File: config.mk
export PLATFORM = asap7
export DESIGN_NAME = muldiv_sequencer
export DESIGN_NICKNAME = d
export VERILOG_FILES = /design/src/rtl/muldiv_sequencer.sv
export SDC_FILE = /design/constraint.sdc
export NUM_CORES = 1
export LEC_CHECK = 0
export ABC_AREA = 1
export CAP_MARGIN = 20
export CORE_MARGIN = 1
export CORE_UTILIZATION = 29
export CORNER = BC
export CTS_BUF_LIST = BUFx4_ASAP7_75t_R BUFx8_ASAP7_75t_R
export DETAILED_ROUTE_END_ITERATION = 10
export DONT_BUFFER_PORTS = 1
export SYNTH_ARGS = -nofsm -noshare
export SYNTH_HDL_FRONTEND = slang
export SYNTH_SLANG_ARGS = --single-unit
File: constraint.sdc
# times in ps, capacitances in fF
create_clock -name clk -period 560 [get_ports clk]
set_input_delay 28 -clock clk [delete_from_list [all_inputs] [get_ports clk]]
set_output_delay 28 -clock clk [all_outputs]
set_load 2 [all_outputs]
File: src/rtl/muldiv_sequencer.sv
// muldiv_sequencer
//   Sequencer for the CPU's signed MUL/DIV unit. One op is accepted per start
//   pulse while idle. A MUL uses the external combinational Booth multiplier,
//   which is fed from registered operands and given a fixed settle window. A DIV
//   runs an internal restoring divider, one quotient bit per clock. The result
//   appears on hi_out/lo_out together with a one-cycle done/hi_lo_we strobe.
//
//   Ports
//     clk          system clock, rising edge
//     clr_n        asynchronous active-low reset
//     start        op request, sampled only while busy is low
//     op           0 = MUL, 1 = DIV (both signed)
//     op_a, op_b   multiplicand/dividend, multiplier/divisor
//     mul_a, mul_b registered operands driving the Booth multiplier
//     mul_z        product returned by the Booth multiplier
//     busy         high while in MUL, DIV or FIX
//     done         one-cycle result-valid pulse
//     hi_lo_we     write strobe for the HI/LO registers (same as done)
//     hi_out       MUL: upper product half, DIV: remainder
//     lo_out       MUL: lower product half, DIV: quotient
//     div_by_zero  set with done for a DIV by zero, cleared on the next accept
//
//   state  | meaning
//   S_IDLE | waiting for start
//   S_MUL  | multiplier settling, product captured on the last count
//   S_DIV  | one restoring iteration per clock (or the divide-by-zero exit)
//   S_FIX  | sign correction of quotient and remainder
//   S_DONE | result strobe; a new op may be accepted in this cycle
module muldiv_sequencer #(
  parameter int WIDTH      = 32,
  parameter int MUL_CYCLES = 2
) (
  input  logic               clk,
  input  logic               clr_n,
  input  logic               start,
  input  logic               op,
  input  logic [WIDTH-1:0]   op_a,
  input  logic [WIDTH-1:0]   op_b,
  output logic [WIDTH-1:0]   mul_a,
  output logic [WIDTH-1:0]   mul_b,
  input  logic [2*WIDTH-1:0] mul_z,
  output logic               busy,
  output logic               done,
  output logic               hi_lo_we,
  output logic [WIDTH-1:0]   hi_out,
  output logic [WIDTH-1:0]   lo_out,
  output logic               div_by_zero
);

  localparam int CNT_MAX = (WIDTH > MUL_CYCLES) ? WIDTH : MUL_CYCLES;
  localparam int CW      = $clog2(CNT_MAX + 1);

  typedef enum logic [2:0] {S_IDLE, S_MUL, S_DIV, S_FIX, S_DONE} state_t;

  state_t             state_q, state_d;
  logic [CW-1:0]      cnt_q, cnt_d;
  logic [WIDTH-1:0]   a_q, a_d;
  logic [WIDTH-1:0]   b_q, b_d;
  logic [WIDTH:0]     rem_q, rem_d;
  logic [WIDTH-1:0]   quo_q, quo_d;
  logic [WIDTH-1:0]   dvs_q, dvs_d;
  logic [WIDTH-1:0]   hi_q, hi_d;
  logic [WIDTH-1:0]   lo_q, lo_d;
  logic               dbz_q, dbz_d;

  logic [WIDTH-1:0]   abs_a, abs_b;
  logic [WIDTH:0]     rem_sh, rem_diff;

  // Magnitudes as unsigned; the most negative value maps onto itself, which is
  // the correct unsigned magnitude.
  assign abs_a = op_a[WIDTH-1] ? (-op_a) : op_a;
  assign abs_b = op_b[WIDTH-1] ? (-op_b) : op_b;

  // The quotient register doubles as the dividend shifter: its MSB feeds the
  // partial remainder and quotient bits enter at the LSB.
  assign rem_sh   = {rem_q[WIDTH-1:0], quo_q[WIDTH-1]};
  assign rem_diff = rem_sh - {1'b0, dvs_q};

  assign busy        = (state_q == S_MUL) || (state_q == S_DIV) || (state_q == S_FIX);
  assign done        = (state_q == S_DONE);
  assign hi_lo_we    = done;
  assign mul_a       = a_q;
  assign mul_b       = b_q;
  assign hi_out      = hi_q;
  assign lo_out      = lo_q;
  assign div_by_zero = dbz_q;

  always_comb begin
    state_d = state_q;
    cnt_d   = cnt_q;
    a_d     = a_q;
    b_d     = b_q;
    rem_d   = rem_q;
    quo_d   = quo_q;
    dvs_d   = dvs_q;
    hi_d    = hi_q;
    lo_d    = lo_q;
    dbz_d   = dbz_q;

    case (state_q)
      S_IDLE, S_DONE: begin
        state_d = S_IDLE;
        if (start) begin
          a_d   = op_a;
          b_d   = op_b;
          dbz_d = 1'b0;
          rem_d = '0;
          quo_d = abs_a;
          dvs_d = abs_b;
          if (op) begin
            state_d = S_DIV;
            cnt_d   = CW'(WIDTH - 1);
          end else begin
            state_d = S_MUL;
            cnt_d   = CW'(MUL_CYCLES - 1);
          end
        end
      end

      S_MUL: begin
        if (cnt_q == '0) begin
          {hi_d, lo_d} = mul_z;
          state_d      = S_DONE;
        end else begin
          cnt_d = cnt_q - CW'(1);
        end
      end

      S_DIV: begin
        if (b_q == '0) begin
          hi_d    = a_q;
          lo_d    = '1;
          dbz_d   = 1'b1;
          state_d = S_DONE;
        end else begin
          if (!rem_diff[WIDTH]) begin
            rem_d = rem_diff;
            quo_d = {quo_q[WIDTH-2:0], 1'b1};
          end else begin
            rem_d = rem_sh;
            quo_d = {quo_q[WIDTH-2:0], 1'b0};
          end
          if (cnt_q == '0) begin
            state_d = S_FIX;
          end else begin
            cnt_d = cnt_q - CW'(1);
          end
        end
      end

      S_FIX: begin
        // Truncating division: quotient sign from both operands, remainder
        // takes the dividend's sign. MIN / -1 wraps back to MIN.
        lo_d    = (a_q[WIDTH-1] ^ b_q[WIDTH-1]) ? (-quo_q) : quo_q;
        hi_d    = a_q[WIDTH-1] ? (-rem_q[WIDTH-1:0]) : rem_q[WIDTH-1:0];
        state_d = S_DONE;
      end

      default: state_d = S_IDLE;
    endcase
  end

  always_ff @(posedge clk or negedge clr_n) begin
    if (!clr_n) begin
      state_q <= S_IDLE;
      cnt_q   <= '0;
      a_q     <= '0;
      b_q     <= '0;
      rem_q   <= '0;
      quo_q   <= '0;
      dvs_q   <= '0;
      hi_q    <= '0;
      lo_q    <= '0;
      dbz_q   <= 1'b0;
    end else begin
      state_q <= state_d;
      cnt_q   <= cnt_d;
      a_q     <= a_d;
      b_q     <= b_d;
      rem_q   <= rem_d;
      quo_q   <= quo_d;
      dvs_q   <= dvs_d;
      hi_q    <= hi_d;
      lo_q    <= lo_d;
      dbz_q   <= dbz_d;
    end
  end

endmodule
==> results of run 1 <==
power by group through the flow:
stage / Combinational, mW / Sequential, mW / Clock, mW
6_report: 4.54 / 1.48 / 0.613
5_1_grt: 4.74 / 1.51 / 0.641
4_1_cts: 4.51 / 1.48 / 0.617
3_5_place_dp: 4.08 / 1.49 / 0
3_3_place_gp: 4.07 / 1.49 / 0
2_1_floorplan: 3.86 / 1.31 / 0
per-layer routing:
metal / track usage / vias up
M6: 0 / 2
M2: 0.208 / 12900
M4: 0.0296 / 246
M7: 0 / -
M3: 0.178 / 1536
M1: - / 8611
M5: 0.0160 / 4
flip-flops by register name (all words and copies together), names as in the netlist:
signal	count
mul_a	32
hi_out	32
div_by_zero	1
rem_q	32
state_q	3
dvs_q	31
cnt_q	6
mul_b	32
lo_out	32
quo_q	32
worst register-to-register path: cells and delay by family, from the launching register on:
| kind | cells | stage delay, ps |
|---|---|---|
| and+or+nand+nor | 5 | 183 |
| buffers and inverters | 3 | 82 |
| DFF | 1 | 61 |
| AOI/OAI and AO/OA | 5 | 60 |
| adders and majority gates | 1 | 30 |
placed cells by master (no fill, tap or decap), types with 18 or more instances in the layout:
master	synthesis	routed
AND2x2	83	83
AND3x1	66	64
AO21x1	229	229
AOI21x1	179	179
AOI221x1	22	22
AOI22x1	24	24
BUFx2	99	494
BUFx8	0	42
DFFASRHQNx1	233	233
INVx1	348	345
INVx2	7	18
NAND2x1	239	238
NAND3x1	33	33
NOR2x1	270	270
OA21x2	36	36
OAI21x1	184	184
TIEHIx1	1	233
XNOR2x2	27	27
XOR2x2	81	81
kinds of logic after synthesis:
group | after synthesis
xor gates and xnor gates | 112
other | 1
and+or+nand+nor | 777
DFF | 233
adders and majority gates | 1
buffers and inverters | 486
AOI/OAI and AO/OA | 720
Yosys cell counts (all sizes together) (5+ instances only):
cell and number:
INV 356, OR2 9, AND2 93, AO21 229, AND4 17, AND3 66
BUF 130, NOR2 277, AOI221 22, OAI21 184, OA22 12, XOR2 83
DFFASRHQN 233, OR4 10, OA21 36, NAND2 247, NAND3 34, AO22 13
OR3 5, XNOR2 29, OAI22 10, AOI21 179, AOI22 24, NOR3 16
stage by stage:
stage | area [µm²] | hold WS [ps]
after CTS | 342 | 0.0990
final | 343 | 3.26
after detailed placement | 297 | 19.0
after floorplan | 297 | 11.1
after global routing | 343 | 0.970
after global placement | 297 | 19.0
layout make-up:
cell class / instances / area share
Multi-Input combinational cell: 1610 / 0.504
Tap cell: 291 / 0.0248
Sequential cell: 233 / 0.258
Clock buffer: 46 / 0.0222
Inverter: 356 / 0.0460
Tie cell: 233 / 0.0297
Timing Repair Buffer: 515 / 0.113
Clock inverter: 12 / 0.00230
how the worst max path moves through the flow:
stage	start	endpoint	slack (ps)	depth (start not counted)
after floorplan	rem_q[0]$_DFFE_PN0P_	rem_q[7]$_DFFE_PN0P_	259	14
after global placement	mul_b[0]$_DFFE_PN0P_	rem_q[3]$_DFFE_PN0P_	154	14
after detailed placement	mul_b[0]$_DFFE_PN0P_	rem_q[4]$_DFFE_PN0P_	152	14
after CTS	mul_b[0]$_DFFE_PN0P_	rem_q[1]$_DFFE_PN0P_	145	14
after global routing	mul_b[0]$_DFFE_PN0P_	rem_q[10]$_DFFE_PN0P_	120	14
final	mul_b[0]$_DFFE_PN0P_	rem_q[10]$_DFFE_PN0P_	129	14
==> flow_metrics.tcl, run 1 <==
set metrics [dict create \
    status "completed" \
    tns_ps 0 \
    rrSetupSlack_ps 129 \
    p_leak_nw 182 \
    syn_to_final_growth_pct 19.4 \
    dp_hpwl_um 6000 \
    ys_async_sr_fraction 1.00 \
    grt.overflow.total 0 \
    die_area_mm2 0.00112 \
    hold_buffers 495 \
    ant_nets 0 \
    clkPwrFrac 0.092 \
    setup_ws_ps 129 \
    synth_fa_ha_area_frac 0.000711 \
    firstDrtPassIters 4 \
    setup_violations 0 \
    yosys.area.top_type_share 0.308 \
    row_count 116 \
    cp_top_family "simple AND/OR/NAND/NOR gates" \
    wl_per_cell_um 2.55 \
    post-place-ws_ps 152 \
    skew_ps 7.79 \
    crit_required_ps 614 \
    globalplace.congestion 0.586 \
    grt_max_degree 148 \
    min_period_over_period 0.770 \
    hold_violations 0 \
    holdCritPathClass "primary input to asynchronous set/reset pin" \
    num_vias 23300 \
    critPathMaxFanout 25 \
    dp.cells 2741 \
    yosysWarnings 1 \
    slew_headroom 0.0149 \
    seq_area_um2 88.3 \
    ys_seq_area_frac 0.308 \
    synth_comb_area_leader "compound AO/OA/AOI/OAI gates" \
    p_comb_frac 0.684 \
    clockRootBuffer "BUFx8" \
    grt_pass1_wl_um 12400 \
    synth_seq_cells 233 \
    clock_sinks 233 \
    slowest_stage "DFFASRHQNx1" \
    power_density_mw_per_mm2 19400 \
    cts_buffer_depth 3 \
    io_buffer_count 0 \
    arrival_ps 485 \
    core_area_um2 983 \
    synth_xor_area_frac 0.0628 \
    viasPerCell 7.08 \
    drive_above_1_share 0.287 \
    crit_chain "INVx1, NAND2x1, FAx1, INVx1, OAI21x1, AOI21x1, NAND2x1, AOI21x1, OAI21x1, NAND3x2, NAND2x2, BUFx6f, AND2x4, OAI21x1" \
    max_cap_violations 0 \
    fillers 4774 \
    switching_power_mw 3.25 \
    multi_input_area_um2 173 \
    synth-compound-area-share 0.281 \
    start_util 0.292 \
    htree_num_levels 1 \
    wl_m3_um 3990 \
    p_seq_frac 0.223 \
    ys_top_cells_by_area "DFFASRHQNx1 31%, NOR2x1 8.2%, OAI21x1 7.5%" \
    dieHeight_um 33.5 \
    slew_violations 0 \
    pin_count 264 \
    reg2reg_to "rem_q[10]$_DFFE_PN0P_" \
    startpoint_type "flop" \
    instances_no_fill 3296 \
    fin_nets 3113 \
    drcViolationCount 0 \
    final_util 0.349 \
    diodes 0 \
    synthSimpleGateAreaFrac 0.257 \
    worst_pin_slew_ps 315 \
    yosysTopAreaCell "DFFASRHQNx1" \
    avgSynthCellArea_um2 0.123 \
    drt_iter0_markers 480 \
    numCtsBuffers 31 \
    tritoncts "built" \
    p_total_mw 6.64 \
    min_period_ps 431 \
    fmax_mhz 2320 \
    routed.top_layer "M7" \
    intPower_mw 3.39 \
    synth_ff_type "DFFASRHQNx1" \
    crit_buf_inv 3 \
    clk_pin_slew_ps 12 \
    critPathMostFrequentCell "OAI21x1" \
    clock_latency_ps 70 \
    reg2reg_depth 14 \
    path_class "flop to flop" \
    rsz0062_at_grt "false" \
    ys_types 45 \
    r2r_start "mul_b[0]$_DFFE_PN0P_" \
    wl_m2_um 3160 \
    wl_m4_um 980 \
    grt_pass1_vias 21300 \
    grt_use_total 0.0885 \
    wl_um 8400 \
    syn_inst 2330 \
    cts_setup_buffers 0 \
    die_w_um 33.5 \
    cp-end-kind "flop" \
    slowest_delay_ps 61 \
    netlist_area_um2 287 \
    ir_worst_vdd_uv 7970 \
    p_sw_frac 0.489 \
]
Note: power is estimated with default switching activity, not from simulation.
==> run 2: changes to the inputs <==
==> constraint.sdc (replaced) <==
# times in ps, capacitances in fF
create_clock -name clk -period 420 [get_ports clk]
set_input_delay 21 -clock clk [delete_from_list [all_inputs] [get_ports clk]]
set_output_delay 21 -clock clk [all_outputs]
set_load 2 [all_outputs]
==> run 2 against run 1 <==
Compared with the run above: worst hold slack better by 2.0 ps; core utilization up 0.51 points; global-route usage down 0.12 points; sequential cell count unchanged; register-to-register slack worse by 83 ps; combinational power up 34%; non-clock buffer count up 72; cell area up 1.5%; clock skew down 2.0 ps; sequential share of layout area down 0.37 points; maximum frequency up 15%; wire length down 1.0%; largest power group unchanged; highest routed layer is now M5.
==> flow_metrics.tcl, run 2 (same netlist as run 1, synthesis figures left out) <==
set metrics [dict create \
    dieHeight_um 33.5 \
    numCtsBuffers 30 \
    slew_headroom 0.229 \
    start_util 0.292 \
    hold_violations 0 \
    tritoncts "built" \
    grt.overflow.total 0 \
    cts_buffer_depth 3 \
    htree_num_levels 1 \
    cp-end-kind "flop" \
    rrSetupSlack_ps 46 \
    mostFrequentLayoutCells "560 x BUFx2, 345 x INVx1, 270 x NOR2x1, 238 x NAND2x1" \
    wl_m4_um 962 \
    status "completed" \
    clock_sinks 233 \
    multi_input_area_um2 173 \
    wl_m2_um 3110 \
    skew_ps 5.78 \
    grt_max_degree 148 \
    row_count 116 \
    syn_to_final_growth_pct 21.2 \
    startpoint_type "flop" \
    worst_pin_slew_ps 247 \
    p_total_mw 8.83 \
    firstDrtPassIters 4 \
    ir_worst_vdd_uv 11900 \
    clkPwrFrac 0.087 \
    p_leak_nw 185 \
    globalplace.congestion 0.587 \
    r2r_start "state_q[1]$_DFFE_PN0P_" \
    path_class "flop to flop" \
    max_cap_violations 0 \
    reg2reg_depth 9 \
    place_area_um2 298 \
    reg2reg_to "hi_out[22]$_DFFE_PN0P_" \
    clk_pin_slew_ps 12 \
    grt_pass1_vias 21400 \
    setup_violations 0 \
    tns_ps 0 \
    grt_use_total 0.0872 \
    p_seq_frac 0.223 \
    io_buffer_count 0 \
    fin_nets 3184 \
    pin_count 264 \
    holdPathStages 5 \
    fillers 4721 \
    holdCritPathClass "primary input to flop" \
    arrival_ps 429 \
    min_period_over_period 0.890 \
    critPathMaxFanout 25 \
    whs_ps 5.22 \
    finish.instance_area_um2 348 \
    endpoint "hi_out[22]$_DFFE_PN0P_" \
    grt_pass1_wl_um 12300 \
    diodes 0 \
    crit_start "state_q[1]$_DFFE_PN0P_" \
    slew_violations 0 \
    drive_above_1_share 0.302 \
    crit_required_ps 475 \
    drt_iter0_markers 395 \
    die_w_um 33.5 \
    ant_nets 0 \
    die_area_mm2 0.00112 \
    p_comb_frac 0.690 \
    core_area_um2 983 \
    fmax_mhz 2670 \
    dp_hpwl_um 6040 \
    setup_ws_ps 46.1 \
    intPower_mw 4.49 \
    min_period_ps 374 \
    wl_um 8310 \
    wl_per_cell_um 2.47 \
    final_common_cell "BUFx2" \
    clock_latency_ps 68 \
    power_density_mw_per_mm2 25400 \
    rsz0062_at_grt "false" \
    wl_m3_um 3990 \
    switching_power_mw 4.34 \
    clockRootBuffer "BUFx8" \
    post-place-ws_ps 78.4 \
    viasPerCell 7.02 \
    seq_area_um2 88.3 \
    drcViolationCount 0 \
    p_sw_frac 0.491 \
    num_vias 23600 \
]
[run 2: worst min-delay path by stage]
stage / startpoint / to / slack (ps)
5_1_grt: op_a[17] / quo_q[17]$_DFFE_PN0P_ / 0.9
6_report: mul_z[5] / lo_out[5]$_DFFE_PN0P_ / 5
2_1_floorplan: clr_n / cnt_q[0]$_DFFE_PN0P_ / 4
4_1_cts: mul_z[5] / lo_out[5]$_DFFE_PN0P_ / -0.2
3_3_place_gp: clr_n / quo_q[22]$_DFFE_PN0P_ / 12
3_5_place_dp: clr_n / quo_q[21]$_DFFE_PN0P_ / 12
[run 2: what timing repair did]
action                                  in CTS  in global routing
hold endpoints to repair                   422                 27
hold buffers                               561                  1
endpoints found under the setup margin       0                  0
setup buffers                                0                  0
[run 2: area by class of cell]
class                      count  area share
clock buffer                  42      0.0199
clock inverter                11     0.00289
tie                          233      0.0293
multi-input combinational   1610       0.496
tap                          291      0.0244
sequential                   233       0.254
inverter                     356      0.0453
timing repair buffer         587       0.128
[run 2: power by group through the flow]
stage | combinational (mW) | clock (mW) | sequential, mW
final | 6.09 | 0.772 | 1.97
after global routing | 6.35 | 0.806 | 2.00
after CTS | 6.05 | 0.777 | 1.97
after detailed placement | 5.46 | 0 | 1.98
after global placement | 5.44 | 0 | 1.98
after floorplan | 5.15 | 0 | 1.75
[run 2: metrics by stage]
step,util,instances
global placement,0.303,2747
CTS,0.353,3361
floorplan,-,2562
global route,0.354,3363
detailed placement,0.303,2747
finish,0.354,3363
[run 2: routing by layer]
layer	vias to the layer above	share of wire	track usage
M7	-	0	0
M6	0	0	0
M5	0	0.030	0.0139
M4	223	0.12	0.0268
M3	1541	0.48	0.177
M2	13100	0.37	0.207
M1	8747	-	-
[run 2: worst max-delay path, stage by stage, from the launching register on]
cell,delay [ps]
DFFASRHQNx1,56
INVx1,15
AND3x2,42
NAND2x1,37
NAND2x2,48
BUFx3,34
AOI221x1,30
BUFx2,26
AOI22x1,10
BUFx2,17
